### src/rtl/rv32_pkg.sv
// Shared RV32 fetch definitions: widths, NOP encoding, reset PC default and the queue entry layout.
package rv32_pkg;

    localparam int XLEN = 32;
    localparam int ILEN = 32;

    localparam logic [ILEN-1:0] NOP_INSTR    = 32'h0000_0013;
    localparam logic [XLEN-1:0] RESET_PC_DEF = 32'h0000_0000;

    typedef struct packed {
        logic [XLEN-1:0] pc;
        logic [ILEN-1:0] instr;
    } fq_entry_t;

    function automatic logic [XLEN-1:0] word_align(input logic [XLEN-1:0] a);
        return {a[XLEN-1:2], 2'b00};
    endfunction

endpackage

### src/rtl/fetch_queue_if.sv
// Fetch unit bundle: imem request/response channel, decode handshake and execute redirect.
interface fetch_queue_if;
    import rv32_pkg::*;

    logic            imem_req_valid;
    logic            imem_req_ready;
    logic [XLEN-1:0] imem_req_addr;
    logic            imem_resp_valid;
    logic [ILEN-1:0] imem_resp_data;
    logic            instr_valid;
    logic            instr_ready;
    logic [ILEN-1:0] instr_out;
    logic [XLEN-1:0] pc_out;
    logic            redirect;
    logic [XLEN-1:0] redirect_pc;

    modport master (
        output imem_req_valid, imem_req_addr, instr_valid, instr_out, pc_out,
        input  imem_req_ready, imem_resp_valid, imem_resp_data, instr_ready, redirect, redirect_pc
    );

    modport slave (
        input  imem_req_valid, imem_req_addr, instr_valid, instr_out, pc_out,
        output imem_req_ready, imem_resp_valid, imem_resp_data, instr_ready, redirect, redirect_pc
    );

endinterface

### src/rtl/fetch_fifo.sv
// Synchronous FIFO with count; push and pop in the same cycle are legal even when full.
// Data visible one cycle after push; push while full without pop and pop while empty are ignored.
module fetch_fifo #(
    parameter int WIDTH = 64,
    parameter int DEPTH = 4
) (
    input  logic                       clk,
    input  logic                       rst,
    input  logic                       i_push,
    input  logic [WIDTH-1:0]           i_push_dat,
    input  logic                       i_pop,
    input  logic                       i_flush,
    output logic [WIDTH-1:0]           o_dat,
    output logic [$clog2(DEPTH+1)-1:0] o_count
);
    localparam int AW = $clog2(DEPTH);
    localparam int CW = $clog2(DEPTH + 1);

    logic [WIDTH-1:0] r_mem [DEPTH];
    logic [AW-1:0]    r_wr_ptr;
    logic [AW-1:0]    r_rd_ptr;
    logic [CW-1:0]    r_count;

    logic             w_full;
    logic             w_empty;
    logic             w_push;
    logic             w_pop;

    assign w_full  = (r_count == CW'(DEPTH));
    assign w_empty = (r_count == '0);
    assign w_pop   = i_pop && !w_empty;
    assign w_push  = i_push && (!w_full || w_pop);

    always_ff @(posedge clk or negedge rst) begin
        if (!rst) begin
            r_wr_ptr <= '0;
            r_rd_ptr <= '0;
            r_count  <= '0;
        end else if (i_flush) begin
            r_wr_ptr <= '0;
            r_rd_ptr <= '0;
            r_count  <= '0;
        end else begin
            if (w_push) r_wr_ptr <= r_wr_ptr + 1'b1;
            if (w_pop)  r_rd_ptr <= r_rd_ptr + 1'b1;
            case ({w_push, w_pop})
                2'b10:   r_count <= r_count + 1'b1;
                2'b01:   r_count <= r_count - 1'b1;
                default: r_count <= r_count;
            endcase
        end
    end

    always_ff @(posedge clk) begin
        if (w_push && !i_flush) r_mem[r_wr_ptr] <= i_push_dat;
    end

    assign o_dat   = r_mem[r_rd_ptr];
    assign o_count = r_count;

endmodule

### src/rtl/fetch_queue.sv
// Instruction prefetch queue: issues sequential imem fetches under a credit limit, buffers {pc,instr} for decode.
// Req->instr_valid = imem latency + 1; decode stalls back-pressure via reserved credits, redirect flushes and drops in-flight beats.
module fetch_queue
    import rv32_pkg::*;
#(
    parameter int              DEPTH    = 4,
    parameter int              MAX_OUT  = 2,
    parameter logic [XLEN-1:0] RESET_PC = RESET_PC_DEF
) (
    input  logic          clk,
    input  logic          rst,
    fetch_queue_if.master bus
);
    localparam int CW = $clog2(DEPTH + 1);
    localparam int OW = $clog2(MAX_OUT + 1);
    localparam int TW = (MAX_OUT > 1) ? $clog2(MAX_OUT) : 1;

    logic [XLEN-1:0] r_fetch_pc;
    logic [OW-1:0]   r_out_cnt;
    logic [OW-1:0]   r_drop_cnt;
    logic [XLEN-1:0] r_tag_mem [MAX_OUT];
    logic [TW-1:0]   r_tag_wr;
    logic [TW-1:0]   r_tag_rd;

    logic [CW-1:0]   w_occ;
    logic [CW:0]     w_credit;
    logic            w_req_vld;
    logic            w_req_hs;
    logic            w_resp_any;
    logic            w_resp_keep;
    logic            w_pop;
    logic            w_instr_vld;
    logic [OW-1:0]   w_out_nxt;
    fq_entry_t       w_push_dat;
    fq_entry_t       w_head;

    function automatic logic [TW-1:0] tag_inc(input logic [TW-1:0] p);
        return (p == TW'(MAX_OUT - 1)) ? '0 : p + 1'b1;
    endfunction

    // Queued entries plus in-flight requests must fit, so every response has a slot.
    assign w_credit  = (CW+1)'(w_occ) + (CW+1)'(r_out_cnt);
    assign w_req_vld = rst && !bus.redirect && (r_drop_cnt == '0)
                       && (r_out_cnt < OW'(MAX_OUT))
                       && (w_credit < (CW+1)'(DEPTH));
    assign w_req_hs  = w_req_vld && bus.imem_req_ready;

    // A beat with nothing outstanding cannot belong to us; ignoring it keeps the counters sane.
    assign w_resp_any  = bus.imem_resp_valid && (r_out_cnt != '0);
    assign w_resp_keep = w_resp_any && (r_drop_cnt == '0) && !bus.redirect;

    assign w_instr_vld = (w_occ != '0);
    assign w_pop       = w_instr_vld && bus.instr_ready && !bus.redirect;

    always_comb begin
        w_out_nxt = r_out_cnt;
        case ({w_req_hs, w_resp_any})
            2'b10:   w_out_nxt = r_out_cnt + 1'b1;
            2'b01:   w_out_nxt = r_out_cnt - 1'b1;
            default: w_out_nxt = r_out_cnt;
        endcase
    end

    always_ff @(posedge clk or negedge rst) begin
        if (!rst) begin
            r_fetch_pc <= RESET_PC;
            r_out_cnt  <= '0;
            r_drop_cnt <= '0;
            r_tag_wr   <= '0;
            r_tag_rd   <= '0;
        end else begin
            r_out_cnt <= w_out_nxt;
            if (bus.redirect) begin
                r_fetch_pc <= word_align(bus.redirect_pc);
                r_drop_cnt <= r_out_cnt - OW'(w_resp_any);
                r_tag_wr   <= '0;
                r_tag_rd   <= '0;
            end else begin
                if (w_req_hs) begin
                    r_fetch_pc <= r_fetch_pc + 32'd4;
                    r_tag_wr   <= tag_inc(r_tag_wr);
                end
                if (w_resp_any && (r_drop_cnt != '0)) r_drop_cnt <= r_drop_cnt - 1'b1;
                if (w_resp_keep)                      r_tag_rd   <= tag_inc(r_tag_rd);
            end
        end
    end

    always_ff @(posedge clk) begin
        if (w_req_hs) r_tag_mem[r_tag_wr] <= r_fetch_pc;
    end

    assign w_push_dat.pc    = r_tag_mem[r_tag_rd];
    assign w_push_dat.instr = bus.imem_resp_data;

    fetch_fifo #(
        .WIDTH ($bits(fq_entry_t)),
        .DEPTH (DEPTH)
    ) u_fifo (
        .clk        (clk),
        .rst        (rst),
        .i_push     (w_resp_keep),
        .i_push_dat (w_push_dat),
        .i_pop      (w_pop),
        .i_flush    (bus.redirect),
        .o_dat      (w_head),
        .o_count    (w_occ)
    );

    assign bus.imem_req_valid = w_req_vld;
    assign bus.imem_req_addr  = r_fetch_pc;
    assign bus.instr_valid    = w_instr_vld;
    assign bus.instr_out      = w_instr_vld ? w_head.instr : NOP_INSTR;
    assign bus.pc_out         = w_instr_vld ? w_head.pc    : '0;

endmodule
### src/flat_wrapper.sv
// flat-port wrapper written by rule: the top's interface ports become plain ports
module fetch_queue_flat import rv32_pkg::*;
#(
    parameter int              DEPTH    = 4,
    parameter int              MAX_OUT  = 2,
    parameter logic [XLEN-1:0] RESET_PC = RESET_PC_DEF
)
  (clk, rst, bus_imem_req_valid, bus_imem_req_addr, bus_instr_valid, bus_instr_out, bus_pc_out, bus_imem_req_ready, bus_imem_resp_valid, bus_imem_resp_data, bus_instr_ready, bus_redirect, bus_redirect_pc);
  fetch_queue_if bus_i ();
  input  logic clk;
  input  logic rst;
  output wire logic [$bits(bus_i.imem_req_valid)-1:0] bus_imem_req_valid;
  output wire logic [$bits(bus_i.imem_req_addr)-1:0] bus_imem_req_addr;
  output wire logic [$bits(bus_i.instr_valid)-1:0] bus_instr_valid;
  output wire logic [$bits(bus_i.instr_out)-1:0] bus_instr_out;
  output wire logic [$bits(bus_i.pc_out)-1:0] bus_pc_out;
  input wire logic [$bits(bus_i.imem_req_ready)-1:0] bus_imem_req_ready;
  input wire logic [$bits(bus_i.imem_resp_valid)-1:0] bus_imem_resp_valid;
  input wire logic [$bits(bus_i.imem_resp_data)-1:0] bus_imem_resp_data;
  input wire logic [$bits(bus_i.instr_ready)-1:0] bus_instr_ready;
  input wire logic [$bits(bus_i.redirect)-1:0] bus_redirect;
  input wire logic [$bits(bus_i.redirect_pc)-1:0] bus_redirect_pc;
  assign bus_imem_req_valid = bus_i.imem_req_valid;
  assign bus_imem_req_addr = bus_i.imem_req_addr;
  assign bus_instr_valid = bus_i.instr_valid;
  assign bus_instr_out = bus_i.instr_out;
  assign bus_pc_out = bus_i.pc_out;
  assign bus_i.imem_req_ready = bus_imem_req_ready;
  assign bus_i.imem_resp_valid = bus_imem_resp_valid;
  assign bus_i.imem_resp_data = bus_imem_resp_data;
  assign bus_i.instr_ready = bus_instr_ready;
  assign bus_i.redirect = bus_redirect;
  assign bus_i.redirect_pc = bus_redirect_pc;
  fetch_queue #(.DEPTH(DEPTH), .MAX_OUT(MAX_OUT), .RESET_PC(RESET_PC)) u_core (.clk(clk), .rst(rst), .bus(bus_i));
endmodule
### config.mk
export PLATFORM = asap7
export DESIGN_NAME = fetch_queue_flat
export DESIGN_NICKNAME = d
export VERILOG_FILES = /design/src/rtl/rv32_pkg.sv /design/src/rtl/fetch_queue_if.sv /design/src/rtl/fetch_fifo.sv /design/src/rtl/fetch_queue.sv /design/src/flat_wrapper.sv
export SDC_FILE = /design/constraint.sdc
export NUM_CORES = 1
export LEC_CHECK = 0
export BUFFER_PORTS_ARGS = -buffer_cell BUFx2_ASAP7_75t_R
export CORE_MARGIN = 1
export CORE_UTILIZATION = 65
export CORNER = TC
export DETAILED_ROUTE_END_ITERATION = 16
export GPL_TIMING_DRIVEN = 0
export PLACE_DENSITY = 0.87
export SLEW_MARGIN = 10
export SYNTH_ARGS = -nofsm -noshare
export SYNTH_HDL_FRONTEND = slang
export SYNTH_HIERARCHICAL = 1
export SYNTH_MINIMUM_KEEP_SIZE = 0
export SYNTH_SLANG_ARGS = --single-unit
### constraint.sdc
# times in ps, capacitances in fF
create_clock -name clk -period 530 [get_ports clk]
set_input_delay 26.5 -clock clk [delete_from_list [all_inputs] [get_ports clk]]
set_output_delay 26.5 -clock clk [all_outputs]
set_load 3 [all_outputs]
==> results of run 1 <==
-- state kept, by name (all words and copies together), names as in the netlist --
register,flops
u_core/bus.imem_req_addr,30
u_core/r_drop_cnt,2
u_core/u_fifo/o_count,3
u_core/r_out_cnt,2
u_core/r_tag_wr,1
u_core/r_tag_rd,1
u_core/r_tag_mem,60
u_core/u_fifo/r_wr_ptr,2
u_core/u_fifo/r_mem,256
u_core/u_fifo/r_rd_ptr,2
-- area by class of cell --
cell class | instances | area share, %
Multi-Input combinational cell | 1300 | 40.61
Sequential cell | 359 | 34.72
Timing Repair Buffer | 427 | 9.967
Buffer | 174 | 5.210
Inverter | 278 | 3.898
Clock buffer | 76 | 3.441
Tap cell | 148 | 1.382
Tie cell | 53 | 0.7423
Clock inverter | 1 | 0.02334
-- cell families (layout without fill, tap and decap cells) --
logic type             count (synthesis)  after routing
XOR/XNOR                               5              5
AO/OA/AOI/OAI                        691            691
AND/OR/NAND/NOR                      604            604
other                                  3             53
buffers and inverters                452            956
flip-flops                           359            359
-- synthesized netlist by cell type, types with 5 or more instances --
cell type    number
AND2x2           76
AND3x1          110
AO21x1          212
AO21x2           78
AO221x1           8
AO32x1            8
AOI21x1          95
BUFx12f          11
BUFx2           118
BUFx3            26
BUFx4f            9
BUFx6f           10
DFFASRHQNx1      43
DFFHQNx1        316
INVx1           277
NAND2x1         200
NOR2x1           77
NOR3x1            9
OA211x2          76
OA21x2          192
OAI21x1           7
OR2x2            10
OR3x1            89
OR4x1            16
OR5x1             6
XNOR2x2           5
-- metal layers --
metal,share of wire [%],track usage (%)
M2,31,33.18
M3,52,35.04
M4,13,3.459
M5,3.6,4.194
M6,0.077,0
M7,0,0
-- power by group through the flow --
stage	sequential (uW)	clock (uW)	combinational, uW
2_1_floorplan	1180	0	548
3_3_place_gp	1190	0	624
3_5_place_dp	1190	0	633
4_1_cts	1170	655	678
5_1_grt	1180	683	715
6_report	1170	658	687
-- through the flow --
| stage | util (%) | hold slack, ps | total power [uW] | worst slack, ps |
|---|---|---|---|---|
| 2_1_floorplan | - | 5.337 | 1727 | 156.3 |
| 3_3_place_gp | 70.31 | 48.58 | 1813 | 80.76 |
| 3_5_place_dp | 70.31 | 50.03 | 1826 | 69.18 |
| 4_1_cts | 77.71 | 0.1067 | 2501 | 72.59 |
| 5_1_grt | 77.82 | 0.1101 | 2574 | 57.45 |
| 6_report | 77.82 | 4.277 | 2514 | 60.86 |
-- repair_timing --
item | in CTS | in global routing
hold endpoints to repair | 213 | 6
hold buffers | 259 | 6
endpoints found under the setup margin | 0 | 0
-- final timing paths --
kind	from	end	cells past startpoint
worst max-delay path	u_core/u_fifo/o_count[1]	u_core/u_fifo/r_mem[2][32]	10
worst min-delay path	rst	u_core/bus.imem_req_addr[24]	4
worst max register to register	u_core/u_fifo/o_count[1]	u_core/u_fifo/r_mem[2][32]	10
worst min register to register	u_core/r_tag_mem[0][29]	u_core/r_tag_mem[0][29]	1
max in group asynchronous	rst	u_core/bus.imem_req_addr[4]	4
min in group clk	bus_imem_resp_data[10]	u_core/u_fifo/r_mem[0][10]	5
-- critical path: stages (launching register included) --
cell,delay (ps)
DFFASRHQNx1,56
BUFx3,30
INVx1,30
OR3x1,33
BUFx2,45
AND3x1,56
OR2x6,37
OAI21x1,12
NOR2x1,64
BUFx2,55
OA21x2,30
-- placed cells by master (no fill, tap or decap), types with 5 or more instances in the layout --
master and instances:
AND2x2 76, AND3x1 110, AO21x1 212, AO21x2 78, AO221x1 8, AO32x1 8
AOI21x1 95, BUFx12f 11, BUFx2 562, BUFx3 26, BUFx4 6, BUFx4f 20
BUFx6f 10, BUFx8 41, DFFASRHQNx1 43, DFFHQNx1 316, INVx1 277, NAND2x1 200
NOR2x1 77, NOR3x1 9, OA211x2 76, OA21x2 192, OAI21x1 7, OR2x2 10
OR3x1 89, OR4x1 16, OR5x1 6, TIEHIx1 43, TIELOx1 10, XNOR2x2 5
==> run_results.csv, run 1 <==
group,metric,value,unit
logic_synthesis,ys_seq_area_share,41.10,%
placement,dp_hpwl,4.380,mm
logic_synthesis,yosys-top-cells-area,"DFFHQNx1 35%, OA21x2 7.4%, AO21x1 7.0%",
pwr,p_sw,705.7,uW
pwr,p_comb_share,27.3,%
clock_network,clock_latency,106,ps
clock_network,clk_pin_slew,16,ps
logic_synthesis,syn_inst,2114,
logic_synthesis,synthXorXnorAreaFrac,0.3039,%
floorplanning,rows,74,
grt,grt_pass1_vias,19475,
worst_hold_path,hp-class,"in -> async",
routing,dr_wl_m3,3.385,mm
setup_path,worstPathMaxFanout,10,
logic_synthesis,synth-simple-area-share,20.59,%
pwr,clockPowerShare,26.2,%
clock_network,cts.sink_count,359,
sta,report.final.slew_viol_count,0,
placement,portBuffers,162,
setup_path,critPathArrivalTime,558,ps
pwr,p_int,1808,uW
sta,finalCritPeriodShare,88.52,%
floorplanning,die_area,490.5,um^2
routing,drt-pass1-iter-count,4,
logic_synthesis,synth_area_leader_cell,"DFFHQNx1",
pwr,powerDensity,8049,nW/um^2
logic_synthesis,synth-compound-area-share,27.18,%
placement,dpl_cell_area,282.2,um^2
floorplanning,start_util,65.74,%
floorplanning,core,401.4,um^2
clock_network,cts_resized,0,
setup_path,end_kind,"flop",
routing,wl_per_cell,2.293,um
routing,drtAntennaViolNets,0,
routing,m2_length,1.975,mm
job,maxCapViolCount,0,
pwr,switching_share,28.07,%
finish,final_cells,2816,
sta,fmax,2132,MHz
finish,fin_area,312.3,um^2
logic_synthesis,synth_area_per_cell,0.1248,um^2
grt,track_usage,15.67,%
finish,multi_input_area,126.8,um^2
grt,grt_first_pass_wirelength,9.898,mm
clock_network,postCtsSetupBuffers,0,
setup_path,worstPathRequired,619,ps
logic_synthesis,yosysTopAreaCellShare,34.92,%
routing,viasPerCell,7.497,
finish,drive_gt1_share,42.20,%
finish,nets,2707,
logic_synthesis,yosys_warnings,34,
outcome,outcome,"finished, final reports clean",
placement,globalplace.congestion,0.5910,
logic_synthesis,syn-cell-area,263.9,um^2
setup_path,reg2reg_setup_slack,61,ps
logic_synthesis,synth_fa_ha_area_share,0,%
clock_network,cts_buffers,44,
floorplanning,die_w,22.15,um
grt,overflow,0,
floorplanning,die_y,22.15,um
finish,seq_area,108.4,um^2
grt,grt_max_degree,44,
sta,tightest_slew,226.6,ps
logic_synthesis,async_reset_ff_share,11.98,%
logic_synthesis,ys_seq_elements,359,
sta,hold_viol,0,
sta,max_slew_margin,29.17,%
routing,m4_length,857,um
routing,drc_errors,0,
routing,routed_wl,6.458,mm
sta,setup_tns,0,ps
placement,placedCellCount,2474,
floorplanning,io_pins,168,
finish,syn_to_final_growth,18.36,%
sta,grt_setup_unrepaired,"false",
logic_synthesis,synth_flop_cell,"DFFHQNx1",
sta,finalClockSkew,10.54,ps
clock_network,clk_path_buf_depth,3,
clock_network,htree_num_levels,2,
clock_network,cts_tree,"done",
logic_synthesis,synth_comb_area_leader,"compound AO/OA/AOI/OAI gates",
pwr,ir_worst_vdd,2.844,mV
routing,drtIter0Drc,629,
logic_synthesis,ys_types,41,
finish,diodes,0,
sta,layout_min_cycle_time,469.1,ps
setup_path,cp-start-kind,"flop",
pwr,leakagePower,0.3027,uW
pwr,seqPwrFrac,46.5,%
finish,fillers,1810,
routing,num_vias,21112,
sta,setup_viol,0,
clock_network,cts-root-buf,"BUFx4",
setup_path,path_class,"reg -> reg",
Note: power is estimated with default switching activity, not from simulation.
==> inputs of run 2 (changes only) <==
- PLACE_DENSITY: 0.87 -> 0.85
==> run 2 against run 1 <==
Compared with the run above: utilization up 0.11 points; flip-flop and latch count unchanged; worst setup slack improved by 11 ps; critical path depth unchanged; critical path type unchanged; sequential share of layout area shrank 0.050 points; global-route usage shrank 0.17 points; die area did not move.
==> run_results.csv, run 2 (same netlist as run 1, synthesis figures left out) <==
group,metric,value,unit
grt,grt_first_pass_wirelength,9.817,mm
grt,overflow,0,
setup_path,critical_path.endpoint,"u_core/u_fifo/r_mem[2][31]",
finish,drive_gt1_share,42.23,%
finish,syn_to_final_growth,18.53,%
setup_path,r2r_end,"u_core/u_fifo/r_mem[2][31]",
placement,dp_slack,77.06,ps
sta,max_slew_margin,33.46,%
sta,finalCritPeriodShare,86.42,%
sta,hold-worst-slack,7.049,ps
sta,report.final.slew_viol_count,0,
finish,fin_area,312.8,um^2
setup_path,critPathArrivalTime,545,ps
setup_path,reg2reg_from,"u_core/u_fifo/o_count[1]",
sta,finalWorstSetupSlack,71.95,ps
clock_network,cts-root-buf,"BUFx4",
floorplanning,die_area,490.5,um^2
sta,fmax,2183,MHz
pwr,p_sw,702.7,uW
sta,setup_tns,0,ps
sta,tightest_slew,212.9,ps
worst_hold_path,hp-class,"in -> reg",
floorplanning,io_pins,168,
clock_network,cts.sink_count,359,
finish,nets,2705,
finish,seq_area,108.4,um^2
routing,drt-pass1-iter-count,4,
pwr,clockPowerShare,26.9,%
routing,num_vias,20906,
setup_path,cp-startpoint,"u_core/u_fifo/o_count[1]",
placement,dpl_cell_area,282.2,um^2
routing,drtIter0Drc,495,
sta,setup_viol,0,
placement,dp_hpwl,4.367,mm
finish,regMostFlops,"u_core/u_fifo/r_mem",
setup_path,reg2reg_setup_slack,72,ps
floorplanning,die_y,22.15,um
pwr,ir_worst_vdd,3.000,mV
placement,globalplace.congestion,0.5934,
floorplanning,rows,74,
placement,portBuffers,162,
finish,multi_input_area,126.8,um^2
floorplanning,start_util,65.74,%
setup_path,path_class,"reg -> reg",
sta,grt_setup_unrepaired,"false",
routing,drc_errors,0,
clock_network,cts_buffers,43,
setup_path,cp-start-kind,"flop",
clock_network,clk_path_buf_depth,3,
sta,finalClockSkew,7.905,ps
outcome,outcome,"finished, final reports clean",
setup_path,end_kind,"flop",
setup_path,r2r_cells,10,
finish,diodes,0,
grt,track_usage,15.51,%
finish,largest_reg_flops,256,
floorplanning,die_w,22.15,um
pwr,powerDensity,8086,nW/um^2
pwr,switching_share,27.79,%
pwr,p_comb_share,27.0,%
finish,fillers,1889,
sta,layout_min_cycle_time,458.0,ps
clock_network,clock_latency,102,ps
finish,final_common_cell,"BUFx2",
pwr,p_int,1826,uW
clock_network,cts_tree,"done",
finish,mostFrequentLayoutCells,"558 x BUFx2, 316 x DFFHQNx1, 277 x INVx1",
routing,wl_per_cell,2.254,um
routing,routed_wl,6.350,mm
pwr,total_power,2529,uW
pwr,leakagePower,0.3036,uW
routing,viasPerCell,7.421,
job,maxCapViolCount,0,
clock_network,htree_num_levels,2,
grt,grt_pass1_vias,19386,
clock_network,cts_resized,0,
setup_path,worstPathRequired,617,ps
clock_network,clk_pin_slew,15,ps
routing,drtAntennaViolNets,0,
floorplanning,core,401.4,um^2
pwr,seqPwrFrac,46.2,%
sta,hold_viol,0,
grt,grt_max_degree,44,
setup_path,worstPathMaxFanout,10,
run 2: cell types whose count changed in the layout (fill, tap and decap cells not counted), sizes merged:
| cell | before | now |
|---|---|---|
| BUF | 677 | 678 |
run 2: metrics by stage:
| stage | util, % | std cells |
|---|---|---|
| 2_1_floorplan | - | 2164 |
| 3_3_place_gp | 70.31 | 2474 |
| 3_5_place_dp | 70.31 | 2474 |
| 4_1_cts | 77.55 | 2796 |
| 5_1_grt | 77.93 | 2817 |
| 6_report | 77.93 | 2817 |
run 2: cell type report:
cell class                      count  share of cell area (%)
Buffer                            174                   5.202
Clock buffer                       78                   3.603
Clock inverter                      1                 0.02331
Inverter                          278                   3.892
Multi-Input combinational cell   1300                   40.56
Sequential cell                   359                   34.67
Tap cell                          148                   1.380
Tie cell                           53                  0.7412
Timing Repair Buffer              426                   9.929
run 2: power groups by stage:
stage                     combinational (uW)  clock (uW)  sequential, uW
after global placement                   624           0            1190
final                                    682         679            1170
after floorplan                          548           0            1180
after CTS                                673         676            1170
after global routing                     713         705            1180
after detailed placement                 633           0            1190
run 2: worst max-delay path: stages, from the launching register on:
cell and delay (ps):
DFFASRHQNx1 55, BUFx3 29, INVx1 26, OR3x1 31, BUFx2 45, AND3x1 56
OR2x6 37, OAI21x1 13, NOR2x1 60, BUFx2 54, OA21x2 29
run 2: how the worst min path moves through the flow:
| stage | slack, ps | start | endpoint | depth (start not counted) |
|---|---|---|---|---|
| 2_1_floorplan | 5 | rst | u_core/bus.imem_req_addr[10] | 0 |
| 3_3_place_gp | 48 | bus_redirect | u_core/u_fifo/o_count[1] | 2 |
| 3_5_place_dp | 49 | bus_redirect | u_core/u_fifo/o_count[1] | 2 |
| 4_1_cts | 0.005 | bus_imem_resp_data[29] | u_core/u_fifo/r_mem[3][29] | 5 |
| 5_1_grt | 0.6 | bus_imem_resp_data[9] | u_core/u_fifo/r_mem[0][9] | 5 |
| 6_report | 7 | bus_imem_resp_data[9] | u_core/u_fifo/r_mem[0][9] | 5 |
run 2: what timing repair did:
action	in CTS	in global routing
setup buffers	0	0
endpoints found under the hold margin	213	21
hold buffers	243	21
run 2: metal layers:
layer / wire length [um] / up-vias / track usage, %
M1: - / 8003 / -
M2: 2030 / 10973 / 33.45
M3: 3314 / 1719 / 34.61
M4: 805 / 206 / 3.779
M5: 195 / 5 / 3.146
M6: 3 / 0 / 0
M7: 0 / - / 0
==> inputs of run 3 (changes only) <==
- ABC_AREA: default -> 1
==> run 3 against run 2 <==
Compared with the run above: non-clock buffer count is 42 lower; power is 23% higher; critical path type unchanged; area after synthesis is 3.2% lower; sequential power is 3% higher; final cell count is 6.2% lower; final area is 3.1% lower; critical endpoint is now u_core/u_fifo/r_mem[2][25]; routed wire length is 11% lower; sequential share of layout area is 1.1 points higher.
==> run_results.csv, run 3 <==
group,metric,value,unit
finish,final_cells,2641,
placement,placedCellCount,2307,
setup_path,cp_slowest_cell,"DFFASRHQNx1",
finish,largest_reg_flops,256,
logic_synthesis,synth_common_cells,"393 x NAND2x1, 331 x AO21x1, 316 x DFFHQNx1",
clock_network,postCtsSetupBuffers,0,
routing,dr.max_layer_used,"M5",
finish,syn_to_final_growth,18.74,%
logic_synthesis,synth_area_per_cell,0.1311,um^2
sta,setup_tns,0,ps
sta,setup_viol,0,
routing,routed_wl,5.676,mm
setup_path,path_cells,"INVx1, OR3x1, BUFx2, AND3x1, NOR2x1, INVx1, OAI21x1, NOR2x1, BUFx3, BUFx2, AO21x1, BUFx2",
floorplanning,io_pins,168,
finish,mostFrequentLayoutCells,"523 x BUFx2, 393 x NAND2x1, 331 x AO21x1",
placement,globalplace.congestion,0.5795,
clock_network,cts-root-buf,"BUFx4",
setup_path,worstPathRequired,618,ps
logic_synthesis,synth_flop_cell,"DFFHQNx1",
setup_path,crit_buf_inv,6,
finish,final_common_cell,"BUFx2",
placement,dp_hpwl,3.854,mm
setup_path,cp-start-kind,"flop",
setup_path,worst_path_most_repeated_cell,"BUFx2",
routing,viasPerCell,7.158,
grt,grt_first_pass_wirelength,8.957,mm
worst_hold_path,min_to,"u_core/u_fifo/r_mem[0][15]",
floorplanning,start_util,65.56,%
logic_synthesis,async_reset_ff_share,11.98,%
finish,post-route-util,77.84,%
routing,drc_errors,0,
clock_network,clk_path_buf_depth,3,
routing,drtAntennaViolNets,0,
worst_hold_path,hold_depth,5,
floorplanning,die_w,21.82,um
logic_synthesis,ys_types,34,
pwr,powerDensity,10220,nW/um^2
clock_network,cts_buffers,43,
clock_network,cts.sink_count,359,
grt,overflow,0,
logic_synthesis,ys_seq_area_share,42.47,%
job,maxCapViolCount,0,
sta,hold_viol,0,
clock_network,clk_pin_slew,16,ps
finish,nets,2534,
sta,layout_min_cycle_time,432.4,ps
clock_network,htree_num_levels,2,
sta,finalCritPeriodShare,81.59,%
clock_network,clock_latency,100,ps
grt,grt_max_degree,44,
setup_path,reg2reg_from,"u_core/u_fifo/o_count[0]",
sta,grt_setup_unrepaired,"false",
sta,fmax,2312,MHz
outcome,outcome,"finished, final reports clean",
setup_path,r2r_end,"u_core/u_fifo/r_mem[2][25]",
routing,num_vias,18903,
finish,drive_gt1_share,39.44,%
worst_hold_path,hp-class,"in -> reg",
grt,grt_pass1_vias,17897,
logic_synthesis,yosys-top-cells-area,"DFFHQNx1 36%, NAND2x1 13%, AO21x1 11%",
setup_path,critPathArrivalTime,520,ps
sta,report.final.slew_viol_count,0,
routing,drtIter0Drc,274,
setup_path,reg2reg_setup_slack,98,ps
setup_path,slowest_delay,81,ps
floorplanning,core,389.5,um^2
logic_synthesis,yosysMostFrequentCell,"NAND2x1",
routing,m2_length,1.969,mm
setup_path,end_kind,"flop",
sta,finalClockSkew,6.578,ps
routing,dr_wl_m3,2.927,mm
floorplanning,die_area,476.2,um^2
logic_synthesis,syn-cell-area,255.4,um^2
routing,drt-pass1-iter-count,6,
floorplanning,rows,73,
pwr,ir_worst_vdd,3.448,mV
clock_network,cts_tree,"done",
sta,max_slew_margin,32.23,%
finish,diodes,0,
setup_path,worstPathMaxFanout,10,
placement,portBuffers,163,
setup_path,r2r_cells,12,
setup_path,crit_family,"buffers and inverters",
worst_hold_path,holdCritStartpoint,"bus_imem_resp_data[15]",
pwr,leakagePower,0.2846,uW
clock_network,cts_resized,0,
routing,m4_length,621,um
setup_path,path_class,"reg -> reg",
grt,track_usage,14.22,%
sta,tightest_slew,216.9,ps
logic_synthesis,yosys_warnings,34,
routing,wl_per_cell,2.149,um
finish,regMostFlops,"u_core/u_fifo/r_mem",
logic_synthesis,yosysTopAreaCellShare,36.08,%
logic_synthesis,synth_area_leader_cell,"DFFHQNx1",
logic_synthesis,ys_seq_elements,359,
logic_synthesis,syn_inst,1948,
floorplanning,die_y,21.82,um
[run 3: changes by cell type in the layout (fill, tap and decap cells not counted), moves of 49 or more]
cell / before / now
OA211x2: 76 / 1
AO21x2: 78 / 0
NOR2x1: 77 / 126
OR3x1: 89 / 4
AO21x1: 212 / 331
NAND2x1: 200 / 393
INVx1: 277 / 59
OAI21x1: 7 / 105
AND3x1: 110 / 6
[run 3: timing repair]
| item | in CTS | in global routing |
|---|---|---|
| hold buffers | 236 | 22 |
| hold endpoints to repair | 213 | 54 |
| setup endpoints to repair | 0 | 0 |
[run 3: how the worst max path moves through the flow]
| stage | depth (start not counted) | slack, ps | end | from |
|---|---|---|---|---|
| 2_1_floorplan | 13 | 159 | u_core/u_fifo/r_mem[1][57] | u_core/u_fifo/o_count[0] |
| 3_3_place_gp | 13 | 119 | u_core/u_fifo/r_mem[1][58] | u_core/u_fifo/o_count[0] |
| 3_5_place_dp | 13 | 111 | u_core/u_fifo/r_mem[1][58] | u_core/u_fifo/o_count[0] |
| 4_1_cts | 12 | 100 | u_core/u_fifo/r_mem[2][27] | u_core/u_fifo/o_count[0] |
| 5_1_grt | 12 | 80 | u_core/u_fifo/r_mem[2][25] | u_core/u_fifo/o_count[0] |
| 6_report | 12 | 98 | u_core/u_fifo/r_mem[2][25] | u_core/u_fifo/o_count[0] |
[run 3: cells by family after synthesis]
family | synth area share, %
AO/OA/AOI/OAI | 27.02
flip-flops | 42.47
buffers and inverters | 5.955
other | 0.05138
AND/OR/NAND/NOR | 23.88
XOR/XNOR | 0.6280
[run 3: where the power goes]
part | switching (uW) | total [uW] | internal, uW
registers | 132 | 1210 | 1080
logic | 615 | 1240 | 621
clock network | 284 | 649 | 365
[run 3: tightest hold or removal path: cells and delay by family]
family	cells	cell delay, ps
buf+inv	4	70
compound gates	1	24
[run 3: final cells by class]
cell class / count / area, um^2
Timing Repair Buffer: 421 / 30.69
Inverter: 62 / 2.770
Buffer: 137 / 12.44
Clock buffer: 75 / 10.60
Fill cell: 1806 / 86.33
Clock inverter: 1 / 0.1166
Tie cell: 53 / 2.318
Sequential cell: 359 / 108.4
Tap cell: 146 / 4.257
Multi-Input combinational cell: 1387 / 131.6
[run 3: per-stage QoR]
step / setup WS [ps] / total power, uW / hold WS, ps / instance area [um^2]
after global routing: 80.07 / 3189 / -0.1734 / 303.2
final: 97.56 / 3098 / 5.958 / 303.2
after detailed placement: 111.0 / 2433 / 50.66 / 273.7
after CTS: 99.62 / 3092 / 0.4146 / 301.6
after floorplan: 158.7 / 2174 / 5.337 / 257.6
after global placement: 119.2 / 2418 / 50.33 / 273.7
[run 3: metal layers]
metal  up-vias  track usage, %
M7           -               0
M6           0               0
M5           0           2.888
M4         160           3.321
M3        1247           30.78
M2       10114           31.96
M1        7382               -
